[config.mk]
export PLATFORM = asap7
export DESIGN_NAME = spi_master_ctrl
export DESIGN_NICKNAME = d
export VERILOG_FILES = /design/src/rtl/spi_pkg.sv /design/src/rtl/spi_clk_div.sv /design/src/rtl/spi_master_ctrl.sv
export SDC_FILE = /design/constraint.sdc
export NUM_CORES = 1
export LEC_CHECK = 0
export ABC_AREA = 1
export BUFFER_PORTS_ARGS = -buffer_cell BUFx4_ASAP7_75t_R
export CAP_MARGIN = 25
export CORE_MARGIN = 1.2
export CORE_UTILIZATION = 62
export CORNER = TC
export CTS_CLUSTER_DIAMETER = 20
export DETAILED_ROUTE_END_ITERATION = 7
export PLACE_DENSITY = 0.89
export REMOVE_ABC_BUFFERS = 1
export SETUP_SLACK_MARGIN = 15.0
export SYNTH_ARGS = -nofsm -noshare
export SYNTH_HDL_FRONTEND = slang
export SYNTH_SLANG_ARGS = --single-unit
[constraint.sdc]
# times in ps, capacitances in fF
create_clock -name clk -period 710 [get_ports clk]
set_input_delay 106.5 -clock clk [delete_from_list [all_inputs] [get_ports clk]]
set_output_delay 106.5 -clock clk [all_outputs]
set_load 3 [all_outputs]
[src/rtl/spi_pkg.sv]
// Shared types and default sizing for the SPI master controller.
package spi_pkg;

    localparam int DEF_WIDTH   = 10;
    localparam int DEF_CLK_DIV = 2;

    typedef enum logic [2:0] {
        S_IDLE,
        S_SETUP,
        S_SHIFT,
        S_HOLD,
        S_DONE
    } spi_state_t;

endpackage

[src/rtl/spi_clk_div.sv]
// Half-period timer: reloading down-counter that emits a one-cycle tick every CLK_DIV enabled cycles.
module spi_clk_div #(
    parameter int CLK_DIV = 2
) (
    input  logic clk,
    input  logic rst,
    input  logic en,
    input  logic clr,
    output logic tick
);

    localparam int            CW   = $clog2(CLK_DIV + 1);
    localparam logic [CW-1:0] LOAD = CW'(CLK_DIV - 1);

    logic [CW-1:0] cnt;

    always_ff @(posedge clk) begin
        if (rst) begin
            cnt <= '0;
        end else if (clr) begin
            cnt <= LOAD;
        end else if (en) begin
            cnt <= (cnt == '0) ? LOAD : cnt - CW'(1);
        end
    end

    assign tick = en && !clr && (cnt == '0);

endmodule

[src/rtl/spi_master_ctrl.sv]
// SPI mode-0 master: one WIDTH-bit full-duplex transfer per accepted start, MSB first.
//
//   state   | meaning
//   --------+-----------------------------------------------------------
//   S_IDLE  | cs_n high, waiting for start; captures tx_data on accept
//   S_SETUP | cs_n low, first mosi bit settling for one half-period
//   S_SHIFT | sclk toggling; sample miso on rise, advance mosi on fall
//   S_HOLD  | cs_n low, sclk low for one half-period after last fall
//   S_DONE  | one-cycle done pulse, cs_n high, rx_data just updated
module spi_master_ctrl
    import spi_pkg::*;
#(
    parameter int WIDTH   = DEF_WIDTH,
    parameter int CLK_DIV = DEF_CLK_DIV
) (
    input  logic             clk,
    input  logic             rst,
    input  logic             start,
    input  logic [WIDTH-1:0] tx_data,
    input  logic             miso,
    output logic             sclk,
    output logic             mosi,
    output logic             cs_n,
    output logic [WIDTH-1:0] rx_data,
    output logic             busy,
    output logic             done
);

    localparam int            BW       = $clog2(WIDTH + 1);
    localparam logic [BW-1:0] LAST_BIT = BW'(WIDTH);

    spi_state_t       state, state_nxt;
    logic             tick, div_en, div_clr;
    logic             sclk_q;
    logic [WIDTH-1:0] tx_sr, rx_sr;
    logic [BW-1:0]    bit_cnt;
    logic             last_fall;

    spi_clk_div #(.CLK_DIV(CLK_DIV)) u_clk_div (
        .clk  (clk),
        .rst  (rst),
        .en   (div_en),
        .clr  (div_clr),
        .tick (tick)
    );

    assign last_fall = (state == S_SHIFT) && tick && sclk_q && (bit_cnt == LAST_BIT);

    always_ff @(posedge clk) begin
        if (rst) begin
            state <= S_IDLE;
        end else begin
            state <= state_nxt;
        end
    end

    always_comb begin
        state_nxt = state;
        div_en    = 1'b0;
        div_clr   = 1'b0;
        case (state)
            S_IDLE: begin
                div_clr = 1'b1;
                if (start) state_nxt = S_SETUP;
            end
            S_SETUP: begin
                div_en = 1'b1;
                if (tick) state_nxt = S_SHIFT;
            end
            S_SHIFT: begin
                div_en = 1'b1;
                if (last_fall) state_nxt = S_HOLD;
            end
            S_HOLD: begin
                div_en = 1'b1;
                if (tick) state_nxt = S_DONE;
            end
            S_DONE: begin
                div_clr   = 1'b1;
                state_nxt = S_IDLE;
            end
            default: state_nxt = S_IDLE;
        endcase
    end

    // Every SHIFT tick toggles sclk; the last fall leaves it low for HOLD.
    always_ff @(posedge clk) begin
        if (rst) begin
            tx_sr   <= '0;
            rx_sr   <= '0;
            bit_cnt <= '0;
            sclk_q  <= 1'b0;
            rx_data <= '0;
        end else begin
            if (state == S_IDLE && start) begin
                tx_sr   <= tx_data;
                bit_cnt <= '0;
                sclk_q  <= 1'b0;
            end
            if (state == S_SHIFT && tick) begin
                sclk_q <= ~sclk_q;
                if (!sclk_q) begin
                    rx_sr   <= {rx_sr[WIDTH-2:0], miso};
                    bit_cnt <= bit_cnt + BW'(1);
                end else if (bit_cnt != LAST_BIT) begin
                    tx_sr <= {tx_sr[WIDTH-2:0], 1'b0};
                end
            end
            // Loaded on the edge into DONE so the new word is visible during the done pulse.
            if (state == S_HOLD && tick) begin
                rx_data <= rx_sr;
            end
        end
    end

    assign sclk = sclk_q;
    assign mosi = tx_sr[WIDTH-1];
    assign cs_n = (state == S_IDLE) || (state == S_DONE);
    assign busy = (state != S_IDLE);
    assign done = (state == S_DONE);

endmodule

==> impl_table.tex, run 1 <==
\begin{tabular}{lr}
\hline
Metric & Value \\
\hline
\multicolumn{2}{l}{\textbf{Status}} \\
Status & completed \\
\multicolumn{2}{l}{\textbf{Synth}} \\
Mean instance size in the synthesized netlist & 0.126 um\^{}2 \\
Portion of the post-synthesis area used by sequential elements & approximately two fifths \\
Number of register bits inferred by synthesis & 40 \\
Number of warning messages in the yosys log & 1 \\
Number of distinct standard cells referenced by the synthesized netlist & 26 \\
Area of the mapped netlist & 28.8 um\^{}2 \\
Post-synthesis instance total & around 230 \\
\multicolumn{2}{l}{\textbf{Routing}} \\
Vias after detailed routing & about 1900 \\
Per-cell routed wire length & about 1.4 um \\
Routed Antenna Nets & 0 \\
Detailed-routing iteration count for the pre-antenna-repair pass & 3 \\
Routed Wire Length & 435 um \\
Wire length on M2 & 184 um \\
Post-detailed-route via-to-cell ratio & about 6.2 \\
Routed M4 length & $\sim$28 um \\
DRC violation total after the first TritonRoute iteration & 24 \\
Count of unresolved DRC violations after routing & 0 \\
M3 Wirelength & approximately 210 um \\
\multicolumn{2}{l}{\textbf{Global routing}} \\
Global routing M2 resource utilization & around 15\% \\
M3 usage & a little over an eighth \\
Vias in the first global route & between 1500 and 2000 \\
Remaining global-route overflow & 0 \\
Largest net degree at the start of global routing & 27 \\
M4 layer usage reported by global route & under 10\% \\
Gr usage total & under 10\% \\
Wire length of the first global-routing pass & a little under 800 um \\
Grt peak-use layer & M2 \\
\multicolumn{2}{l}{\textbf{Timing}} \\
Final critical-path share of the clock period & just over 50\% \\
Setup-failing EPs final & 0 \\
Final hold violation count & 0 \\
Worst slew pin tran & 223 ps \\
Max-slew violation count & 0 \\
Post-route minimum period & 359 ps \\
Normalized max-slew margin & 30.3\% \\
Final hold slack & approximately 50 ps \\
RSZ-0062 raised after global routing & false \\
Final worst clock skew & 5.48 ps \\
Achievable clock frequency & $\sim$2.8 GHz \\
Fin worst setup slack & about 350 ps \\
Setup TNS after final layout & 0 ps \\
\multicolumn{2}{l}{\textbf{CTS}} \\
Insertion delay of the later-clocked pin in the worst-skew pair & 54 ps \\
H-tree depth reported by CTS & 2 \\
Count of cells resized by post-cts repair & 0 \\
\# hold bufs at CTS & 0 \\
Clock sink count & 40 \\
Clock tree from TritonCTS & done \\
Bufs on Longest Clock Path & 2 \\
Clock edge transition at the registers on the reported setup and hold paths & roughly 38 ps \\
Root buffer cell & BUFx2\_ASAP7\_75t\_R \\
Number of setup buffers added after CTS & 0 \\
CTS Buf Count & 5 \\
\multicolumn{2}{l}{\textbf{Floorplan}} \\
Die area & 84.8 um\^{}2 \\
Die Span X & about 9.2 um \\
Effective utilization at floorplan & $\sim$66\% \\
I/O pin cnt & 29 \\
Cell row count & 24 \\
Placeable core region & roughly 44 um\^{}2 \\
Height of the chip & a little over 9 um \\
\multicolumn{2}{l}{\textbf{Critical path}} \\
Reg-to-reg endpoint & tx\_sr[6]\$\_SDFF\_PP0\_ \\
Minimum setup slack among reg-to-reg paths & just over 400 ps \\
Arrival time worst endpoint & 252 ps \\
Endpoint class of the critical path & primary output \\
R2R cell count & 7 \\
Critical path required time & approximately 600 ps \\
Highest fanout seen on the critical path & 13 \\
Startpoint class of the critical path & register \\
Beginning of the worst register-to-register path & bit\_cnt[1]\$\_SDFF\_PP0\_ \\
Path type of the worst setup path & register to primary output \\
\multicolumn{2}{l}{\textbf{Job}} \\
Max\_cap viols & 0 \\
\multicolumn{2}{l}{\textbf{Final layout}} \\
Number of antenna repair diodes & 0 \\
Most frequent cells in the layout & 40 x DFFHQNx1\_ASAP7\_75t\_R, 34 x INVx1\_ASAP7\_75t\_R, 28 x BUFx4\_ASAP7\_75t\_R \\
Cell area after layout & about 33 um\^{}2 \\
FILL cells & about 230 \\
Synth-to-layout area growth & 13.2\% \\
Share of cells above drive strength 1 & a little over a quarter \\
Utilization after layout & between 70\% and 80\% \\
Final net count & around 270 \\
Most common library cell in the layout ignoring fill and taps & DFFHQNx1\_ASAP7\_75t\_R \\
\multicolumn{2}{l}{\textbf{Min path}} \\
Hold Path Stages & 1 \\
Capture endpoint of the worst hold path & rx\_sr[2]\$\_SDFFE\_PP0P\_ \\
Min-delay worst type & register to register \\
Hold wc startpoint & rx\_sr[1]\$\_SDFFE\_PP0P\_ \\
\multicolumn{2}{l}{\textbf{Power}} \\
Peak supply drop & approximately 1500 uV \\
Total leakage power & 0.0289 uW \\
Power density of the placed cells & around 7400 mW/mm\^{}2 \\
\multicolumn{2}{l}{\textbf{Placement}} \\
Post-DP Area & between 30 and 40 um\^{}2 \\
Minimum setup slack after placement & 380 ps \\
HPWL after detailed placement & 316 um \\
Placer Congestion & around 0.5 \\
Count of input and output buffers & 28 \\
\hline
\end{tabular}
-- how the worst max path moves through the flow --
stage                           from                      end  slack (ps)  cells after the start
2_1_floorplan  bit_cnt[1]$_SDFF_PP0_      tx_sr[1]$_SDFF_PP0_         430                      7
3_3_place_gp                     rst  rx_data[6]$_SDFFE_PP0P_         380                      3
3_5_place_dp                     rst  rx_data[6]$_SDFFE_PP0P_         380                      3
4_1_cts        state[2]$_SDFFE_PP0P_                     busy         349                      4
5_1_grt        state[2]$_SDFFE_PP0P_                     busy         339                      4
6_report       state[2]$_SDFFE_PP0P_                     busy         351                      4
-- cell families (layout without fill, tap and decap cells) --
family | count (synthesis) | count (layout) | synth area share, %
flops | 40 | 40 | 40.6
simple gates | 73 | 73 | 24.5
xor+xnor | 1 | 1 | 0.558
buf+inv | 50 | 74 | 9.94
compound gates | 65 | 65 | 24.4
-- final cells by class --
type	count	area (um^2)	share of cell area, %
multi-input cells	139	14.2	43.7
flip-flops and latches	40	11.7	35.8
repair buffers	28	2.86	8.78
inverters	38	1.74	5.33
well taps	48	1.40	4.30
clock buffers	7	0.598	1.84
clock inverters	1	0.0729	0.224
-- per-stage QoR --
step           cells  total power (uW)
6_report         301               242
3_5_place_dp     293               211
2_1_floorplan    217               191
3_3_place_gp     293               210
5_1_grt          301               252
4_1_cts          301               243
-- per-layer routing --
layer | up-vias | share of wire, %
M7 | - | 0
M6 | 0 | 0
M5 | 0 | 3.2
M4 | 17 | 6.4
M3 | 76 | 48
M2 | 977 | 42
M1 | 783 | -
-- state kept, by name (all words and copies together), names as in the netlist --
signal         flops
rx_sr             10
u_clk_div.cnt      2
state              3
sclk               1
bit_cnt            4
rx_data           10
tx_sr             10
-- synth_stat cells --
library cell | number | share of area [%]
AND2x2_ASAP7_75t_R | 2 | 0.61
AND3x1_ASAP7_75t_R | 18 | 5.5
AO21x1_ASAP7_75t_R | 21 | 6.4
AO31x2_ASAP7_75t_R | 1 | 0.81
AOI21x1_ASAP7_75t_R | 18 | 7.3
BUFx2_ASAP7_75t_R | 5 | 1.3
BUFx3_ASAP7_75t_R | 4 | 1.2
BUFx4f_ASAP7_75t_R | 1 | 0.41
BUFx6f_ASAP7_75t_R | 2 | 1.0
DFFHQNx1_ASAP7_75t_R | 40 | 41
INVx1_ASAP7_75t_R | 34 | 5.2
INVx2_ASAP7_75t_R | 3 | 0.61
INVx3_ASAP7_75t_R | 1 | 0.25
NAND2x1_ASAP7_75t_R | 15 | 4.6
NAND2x2_ASAP7_75t_R | 4 | 2.0
NAND3x1_ASAP7_75t_R | 1 | 0.56
NAND3x2_ASAP7_75t_R | 1 | 1.0
NOR2x1_ASAP7_75t_R | 25 | 7.6
NOR2x2_ASAP7_75t_R | 2 | 1.0
OA211x2_ASAP7_75t_R | 10 | 4.1
OA21x2_ASAP7_75t_R | 4 | 1.4
OAI21x1_ASAP7_75t_R | 11 | 4.5
OR2x2_ASAP7_75t_R | 1 | 0.30
OR3x1_ASAP7_75t_R | 2 | 0.61
OR4x1_ASAP7_75t_R | 2 | 0.71
XOR2x2_ASAP7_75t_R | 1 | 0.56
-- critical path: stages (launching register included) --
cell                  delay [ps]
DFFHQNx1_ASAP7_75t_R          88
NAND2x2_ASAP7_75t_R           32
NOR2x2_ASAP7_75t_R            32
INVx1_ASAP7_75t_R             16
BUFx4_ASAP7_75t_R             28
-- power breakdown --
group | switching, uW | total (uW) | internal, uW
clock | 21.7 | 34.6 | 12.9
sequential | 14.3 | 108 | 94.0
combinational | 58.2 | 99.4 | 41.2
total | 94.3 | 242 | 148
(Power assumes the default switching activity.)
==> inputs of run 2 (changes only) <==
CORE_UTILIZATION = 52   (was 62)
PLACE_DENSITY = 0.8   (was 0.89)
clock period = 310 ps   (was 710 ps; I/O delays follow)
==> impl_table.tex, run 2 (same netlist as run 1, synthesis figures left out) <==
\begin{tabular}{lr}
\hline
Metric & Value \\
\hline
\multicolumn{2}{l}{\textbf{Status}} \\
Status & completed \\
\multicolumn{2}{l}{\textbf{Timing}} \\
Final critical-path share of the clock period & approximately nine tenths \\
Normalized max-slew margin & 79.0\% (+49 points) \\
Max-slew violation count & 0 (unchanged) \\
Post-route minimum period & 274 ps \\
RSZ-0062 raised after global routing & false \\
Final worst clock skew & 5.09 ps (-0.392 ps) \\
Setup-failing EPs final & 0 (unchanged) \\
Worst slew pin tran & 67.3 ps (-156 ps) \\
Achievable clock frequency & 3.66 GHz \\
Setup TNS after final layout & 0 ps (unchanged) \\
Final hold violation count & 0 (unchanged) \\
\multicolumn{2}{l}{\textbf{Critical path}} \\
Endpoint class of the critical path & primary output \\
Path type of the worst setup path & register to primary output \\
Startpoint of the most critical setup path & state[1]\$\_SDFFE\_PP0P\_ \\
Minimum setup slack among reg-to-reg paths & 44 ps (-362 ps) \\
Beginning of the worst register-to-register path & state[0]\$\_SDFFE\_PP0P\_ \\
Critical path required time & 264 ps (-340 ps) \\
R2R cell count & 6 (-1) \\
Arrival time worst endpoint & 227 ps (-25 ps) \\
Reg-to-reg endpoint & sclk\$\_SDFFE\_PP0P\_ \\
Highest fanout seen on the critical path & 13 (unchanged) \\
Startpoint class of the critical path & register \\
\multicolumn{2}{l}{\textbf{Global routing}} \\
Gr usage total & 5.71\% (-1.1 points) \\
Remaining global-route overflow & 0 (unchanged) \\
Vias in the first global route & 1729 (-2.0\%) \\
Wire length of the first global-routing pass & 740 um (-4.4\%) \\
Largest net degree at the start of global routing & 22 (-19\%) \\
\multicolumn{2}{l}{\textbf{Routing}} \\
Routed Wire Length & 439 um (+0.92\%) \\
DRC violation total after the first TritonRoute iteration & 22 (-8.3\%) \\
Per-cell routed wire length & 1.40 um (-2.9\%) \\
Post-detailed-route via-to-cell ratio & 5.97 (-3.0\%) \\
Count of unresolved DRC violations after routing & 0 (unchanged) \\
Detailed-routing iteration count for the pre-antenna-repair pass & 3 (unchanged) \\
Routed Antenna Nets & 0 (unchanged) \\
Vias after detailed routing & 1870 (+0.92\%) \\
\multicolumn{2}{l}{\textbf{Placement}} \\
HPWL after detailed placement & 313 um (-1.0\%) \\
Count of input and output buffers & 28 (unchanged) \\
Placed cell count & 300 (+2.4\%) \\
Placer Congestion & 0.540 (+7.3\%) \\
\multicolumn{2}{l}{\textbf{Final layout}} \\
Number of antenna repair diodes & 0 (unchanged) \\
Most common library cell in the layout ignoring fill and taps & DFFHQNx1\_ASAP7\_75t\_R \\
Largest registers ranked by flip-flop count & rx\_data: 10 flops, rx\_sr: 10 flops, tx\_sr: 10 flops \\
Final net count & 274 (+3.0\%) \\
FILL cells & 276 (+18\%) \\
Share of cells above drive strength 1 & 29.1\% (+3.0 points) \\
Synth-to-layout area growth & 16.3\% \\
Post-route non-filler standard cell count & 313 (+4.0\%) \\
Most frequent cells in the layout & 38 x DFFHQNx1\_ASAP7\_75t\_R, 34 x INVx1\_ASAP7\_75t\_R, 28 x BUFx4\_ASAP7\_75t\_R \\
\multicolumn{2}{l}{\textbf{Min path}} \\
Min-delay worst type & input pin to register \\
Hold Path Stages & 2 (+1) \\
Hold wc startpoint & rst \\
Capture endpoint of the worst hold path & bit\_cnt[3]\$\_SDFF\_PP0\_ \\
\multicolumn{2}{l}{\textbf{CTS}} \\
Clock tree from TritonCTS & done \\
Root buffer cell & BUFx2\_ASAP7\_75t\_R \\
Insertion delay of the later-clocked pin in the worst-skew pair & 55 ps (about the same) \\
H-tree depth reported by CTS & 2 (unchanged) \\
CTS Buf Count & 5 (unchanged) \\
Clock sink count & 40 (unchanged) \\
\# hold bufs at CTS & 0 (unchanged) \\
Bufs on Longest Clock Path & 2 (unchanged) \\
Clock edge transition at the registers on the reported setup and hold paths & 38 ps (about the same) \\
\multicolumn{2}{l}{\textbf{Job}} \\
Max\_cap viols & 0 (unchanged) \\
\multicolumn{2}{l}{\textbf{Floorplan}} \\
Cell row count & 26 (+8.3\%) \\
I/O pin cnt & 29 (unchanged) \\
Die Span X & 9.84 um (+6.8\%) \\
Die area & 96.7 um\^{}2 (+14\%) \\
Effective utilization at floorplan & 55.8\% (-10 points) \\
Height of the chip & 9.84 um (+6.8\%) \\
Placeable core region & 51.6 um\^{}2 (+18\%) \\
\multicolumn{2}{l}{\textbf{Power}} \\
Total leakage power & 0.0304 uW (+5.2\%) \\
Peak supply drop & 3540 uV (+130\%) \\
Power density of the placed cells & 16800 mW/mm\^{}2 (+130\%) \\
\hline
\end{tabular}
## run 2: cell type report
cell class / instances / area, um^2 / area share [%]
clock inverter: 2 / 0.175 / 0.523
inverter: 38 / 1.74 / 5.19
multi-input combinational: 139 / 14.2 / 42.5
timing repair buffer: 36 / 3.62 / 10.8
clock buffer: 6 / 0.481 / 1.44
sequential: 40 / 11.7 / 35.0
tap: 52 / 1.52 / 4.53
## run 2: worst max-delay path: stages (launching register included)
cell and delay (ps):
DFFHQNx1_ASAP7_75t_R 68, INVx2_ASAP7_75t_R 26, NOR2x2_ASAP7_75t_R 34, INVx1_ASAP7_75t_R 15, BUFx4_ASAP7_75t_R 28
## run 2: per-layer routing
layer  routed length (um)  track usage (%)
M2                    202             13.5
M3                    194             10.4
M4                     32             2.36
M5                     10             1.59
M6                      0                0
M7                      0                0
## run 2: worst max path at each step
| stage | depth (start not counted) | end | slack (ps) |
|---|---|---|---|
| floorplan | 7 | tx_sr[1]$_SDFF_PP0_ | 30 |
| global placement | 6 | bit_cnt[2]$_SDFF_PP0_ | 45 |
| detailed placement | 6 | bit_cnt[1]$_SDFF_PP0_ | 43 |
| CTS | 4 | busy | 16 |
| global route | 4 | busy | 24 |
| finish | 4 | busy | 36 |
## run 2: through the flow
stage	instance area [um^2]	setup WS (ps)	power (uW)	hold slack (ps)	util [%]
after floorplan	27.6	30.1	436	41.2	-
after global placement	32.3	45.0	482	58.1	62.7
after detailed placement	32.3	42.7	483	58.0	62.7
after CTS	33.0	16.1	556	14.0	64.0
after global routing	33.4	23.7	584	12.6	64.9
final	33.4	36.4	563	15.5	64.9
## run 2: report_power, final
| group | leakage (uW) | switching (uW) | internal, uW |
|---|---|---|---|
| logic | 0.0208 | 139 | 101 |
| clock network | 0.000682 | 52.7 | 25.8 |
| registers | 0.00899 | 28.7 | 216 |
## run 2: what timing repair did
item / in CTS / in global routing
gates resized for setup: 1 / 1
setup buffers: 0 / 5
endpoints found under the setup margin: 1 / 1
endpoints found under the hold margin: 0 / 0
==> inputs of run 3 (changes only) <==
CORE_UTILIZATION = 35   (was 52)
PLACE_DENSITY = 0.59   (was 0.8)
SYNTH_HIERARCHICAL = 1   (was unset)
SYNTH_MINIMUM_KEEP_SIZE = 0   (was unset)
==> impl_table.tex, run 3 <==
\begin{tabular}{lr}
\hline
Metric & Value \\
\hline
\multicolumn{2}{l}{\textbf{Routing}} \\
DRC violation total after the first TritonRoute iteration & 68 (+210\%) \\
Count of unresolved DRC violations after routing & 0 (unchanged) \\
Uppermost metal layer occupied by signal nets & M5 \\
Per-cell routed wire length & 1.32 um (-5.5\%) \\
Routed Wire Length & 465 um (+5.9\%) \\
Wire length on M2 & 195 um (-3.5\%) \\
Post-detailed-route via-to-cell ratio & 5.63 (-5.8\%) \\
Routed Antenna Nets & 0 (unchanged) \\
Vias after detailed routing & 1976 (+5.7\%) \\
Detailed-routing iteration count for the pre-antenna-repair pass & 2 (-1) \\
Routed M4 length & 16 um (-50\%) \\
M3 Wirelength & 228 um (+18\%) \\
\multicolumn{2}{l}{\textbf{Global routing}} \\
Remaining global-route overflow & 0 (unchanged) \\
Largest net degree at the start of global routing & 27 (+23\%) \\
Wire length of the first global-routing pass & 805 um (+8.8\%) \\
Gr usage total & 4.39\% (-1.3 points) \\
Vias in the first global route & 1912 (+11\%) \\
\multicolumn{2}{l}{\textbf{Synth}} \\
Area of the mapped netlist & 30.6 um\^{}2 (+6.5\%) \\
Mean instance size in the synthesized netlist & 0.130 um\^{}2 (+3.8\%) \\
Top cell types by occurrence after synthesis & 40 x DFFHQNx1\_ASAP7\_75t\_R, 40 x INVx1\_ASAP7\_75t\_R, 29 x AO21x1\_ASAP7\_75t\_R \\
Post-synth top area share & 38.1\% (-2.5 points) \\
Fraction of the mapped netlist area in simple logic gates & 24.7\% (+0.17 points) \\
Number of warning messages in the yosys log & 33 (+32) \\
Number of register bits inferred by synthesis & 40 (unchanged) \\
Cell type with the highest aggregate area in the netlist & DFFHQNx1\_ASAP7\_75t\_R \\
Main combinational cell family by area after synthesis & compound AO/OA/AOI/OAI gates \\
Post-synthesis instance total & 235 (+2.6\%) \\
Portion of the post-synthesis area used by sequential elements & 38.1\% (-2.5 points) \\
Area share of fa/ha/maj cells after synthesis & 0\% (unchanged) \\
Area share of xor/xnor cells in the synthesized design & 0.524\% (-0.034 points) \\
Async set-reset flop share out of synthesis & 0\% (unchanged) \\
Complex-gate fraction of the synthesized area & 25.6\% (+1.2 points) \\
Most frequently used flop master after synthesis & DFFHQNx1\_ASAP7\_75t\_R \\
Cells taking the most area after synthesis & DFFHQNx1\_ASAP7\_75t\_R 38\%, NOR2x2\_ASAP7\_75t\_R 10\%, AO21x1\_ASAP7\_75t\_R 8.3\%, AOI21x1\_ASAP7\_75t\_R 6.1\%, INVx1\_ASAP7\_75t\_R 5.7\% \\
Number of distinct standard cells referenced by the synthesized netlist & 28 (+7.7\%) \\
\multicolumn{2}{l}{\textbf{CTS}} \\
\# hold bufs at CTS & 0 (unchanged) \\
Insertion delay of the later-clocked pin in the worst-skew pair & 56 ps (about the same) \\
Bufs on Longest Clock Path & 2 (unchanged) \\
Clock tree from TritonCTS & done \\
H-tree depth reported by CTS & 2 (unchanged) \\
CTS Buf Count & 5 (unchanged) \\
Root buffer cell & BUFx2\_ASAP7\_75t\_R \\
Clock edge transition at the registers on the reported setup and hold paths & 42 ps (+5 ps) \\
Clock sink count & 40 (unchanged) \\
\multicolumn{2}{l}{\textbf{Critical path}} \\
Worst path top cell family by delay & simple AND/OR/NAND/NOR gates \\
Stage delay of the slowest cell on the critical path & 62 ps (-6 ps) \\
Arrival time worst endpoint & 329 ps (+102 ps) \\
Buffers plus inverters on the worst setup path & 4 (+1) \\
Worst-path cell with the longest stage delay & DFFHQNx1\_ASAP7\_75t\_R \\
List of cells traversed by the critical path & AND2x2 -> NOR2x1 -> INVx2 -> NOR3x1 -> INVx2 -> NOR2x2 -> BUFx6f -> NAND2x2 -> BUFx6f -> OAI21x1 -> AOI21x1 \\
Startpoint class of the critical path & register \\
Endpoint class of the critical path & register \\
Highest fanout seen on the critical path & 8 (-5) \\
Path type of the worst setup path & register to register \\
Critical path required time & 351 ps (+88 ps) \\
\multicolumn{2}{l}{\textbf{Floorplan}} \\
Placeable core region & 85.3 um\^{}2 (+65\%) \\
Effective utilization at floorplan & 35.9\% (-20 points) \\
Die Span X & 11.8 um (+20\%) \\
Cell row count & 34 (+31\%) \\
Die area & 138 um\^{}2 (+43\%) \\
Height of the chip & 11.8 um (+20\%) \\
I/O pin cnt & 29 (unchanged) \\
\multicolumn{2}{l}{\textbf{Timing}} \\
RSZ-0062 raised after global routing & true \\
Fin worst setup slack & 22.2 ps (-14.2 ps) \\
Normalized max-slew margin & 66.2\% (-13 points) \\
Max-slew violation count & 0 (unchanged) \\
Post-route minimum period & 288 ps (+14.2 ps) \\
Achievable clock frequency & 3.47 GHz (-4.9\%) \\
Final hold violation count & 0 (unchanged) \\
Setup TNS after final layout & 0 ps (unchanged) \\
Worst slew pin tran & 108 ps (+41.0 ps) \\
Setup-failing EPs final & 0 (unchanged) \\
Final worst clock skew & 5.60 ps (+0.505 ps) \\
Final critical-path share of the clock period & 92.8\% (+4.6 points) \\
\multicolumn{2}{l}{\textbf{Final layout}} \\
Final net count & 296 (+8.0\%) \\
FILL cells & 440 (+59\%) \\
Number of antenna repair diodes & 0 (unchanged) \\
Total area of sequential cells & 11.7 um\^{}2 (-0.25\%) \\
Synth-to-layout area growth & 22.7\% \\
Share of cells above drive strength 1 & 38.9\% (+9.8 points) \\
Utilization after layout & 44.1\% (-21 points) \\
Area occupied by multi-input gates & 15.8 um\^{}2 (+11\%) \\
Largest registers ranked by flip-flop count & rx\_data: 10 flops, rx\_sr: 10 flops, tx\_sr: 10 flops \\
Most frequent cells in the layout & 40 x DFFHQNx1\_ASAP7\_75t\_R, 38 x INVx1\_ASAP7\_75t\_R, 29 x AO21x1\_ASAP7\_75t\_R \\
Most common library cell in the layout ignoring fill and taps & DFFHQNx1\_ASAP7\_75t\_R \\
\multicolumn{2}{l}{\textbf{Placement}} \\
Placer Congestion & 0.540 (about the same) \\
HPWL after detailed placement & 323 um (+3.4\%) \\
Count of input and output buffers & 28 (unchanged) \\
Minimum setup slack after placement & 6.87 ps (-35.8 ps) \\
\multicolumn{2}{l}{\textbf{Power}} \\
Peak supply drop & 3940 uV (+11\%) \\
Power density of the placed cells & 14300 mW/mm\^{}2 (-15\%) \\
Total leakage power & 0.0359 uW (+18\%) \\
\multicolumn{2}{l}{\textbf{Status}} \\
Status & completed \\
\multicolumn{2}{l}{\textbf{Min path}} \\
Min-delay worst type & input pin to register \\
\multicolumn{2}{l}{\textbf{Job}} \\
Max\_cap viols & 0 (unchanged) \\
\hline
\end{tabular}
## run 3: through the flow
step	total power, uW	hold slack [ps]	instances	instance area (um^2)
after floorplan	366	41.2	223	29.3
final	539	13.4	351	37.6
after global routing	559	10.1	351	37.6
after CTS	521	11.0	343	36.7
after detailed placement	412	55.9	330	35.2
after global placement	412	55.7	330	35.2
## run 3: cells by family after synthesis
logic type      after synthesis
xor+xnor                      1
simple gates                 64
compound gates               73
buf+inv                      57
flops                        40
## run 3: cell type report
cell class	instances	area share, %
multi-input cells	140	42.0
flip-flops and latches	40	31.0
clock inverters	2	0.504
well taps	68	5.28
repair buffers	50	13.3
inverters	45	5.67
clock buffers	6	2.13
## run 3: power breakdown
part	switching (uW)	total (uW)	internal, uW
Combinational	126	227	101
Clock	57.2	109	52.1
Sequential	14.6	202	188
Total	197	539	341
## run 3: worst paths after layout
check                             start               endpoint  slack, ps  cells after the start
setup / recovery  state[0]$_SDFFE_PP0P_  rx_sr[0]$_SDFFE_PP0P_         22                     11
hold / removal                     miso  rx_sr[0]$_SDFFE_PP0P_         13                      3
setup reg to reg  state[0]$_SDFFE_PP0P_  rx_sr[0]$_SDFFE_PP0P_         22                     11
hold reg to reg   rx_sr[3]$_SDFFE_PP0P_  rx_sr[4]$_SDFFE_PP0P_         48                      1
## run 3: repair_timing
item                                    4_1_cts  5_1_grt
cloned                                        2        0
endpoints found under the setup margin       24       16
pin swaps                                     1        4
setup buffers                                 3        8
gates resized for setup                       5        4
## run 3: tightest hold or removal path, cell delays in order
cell and delay, ps:
BUFx4_ASAP7_75t_R 22, OAI21x1_ASAP7_75t_R 12, AOI21x1_ASAP7_75t_R 9
## run 3: metal layers
layer | vias to the layer above | track usage [%]
M5 | 0 | 1.95
M7 | - | 0
M1 | 838 | -
M3 | 49 | 8.60
M4 | 24 | 1.19
M2 | 1065 | 9.69
M6 | 0 | 0
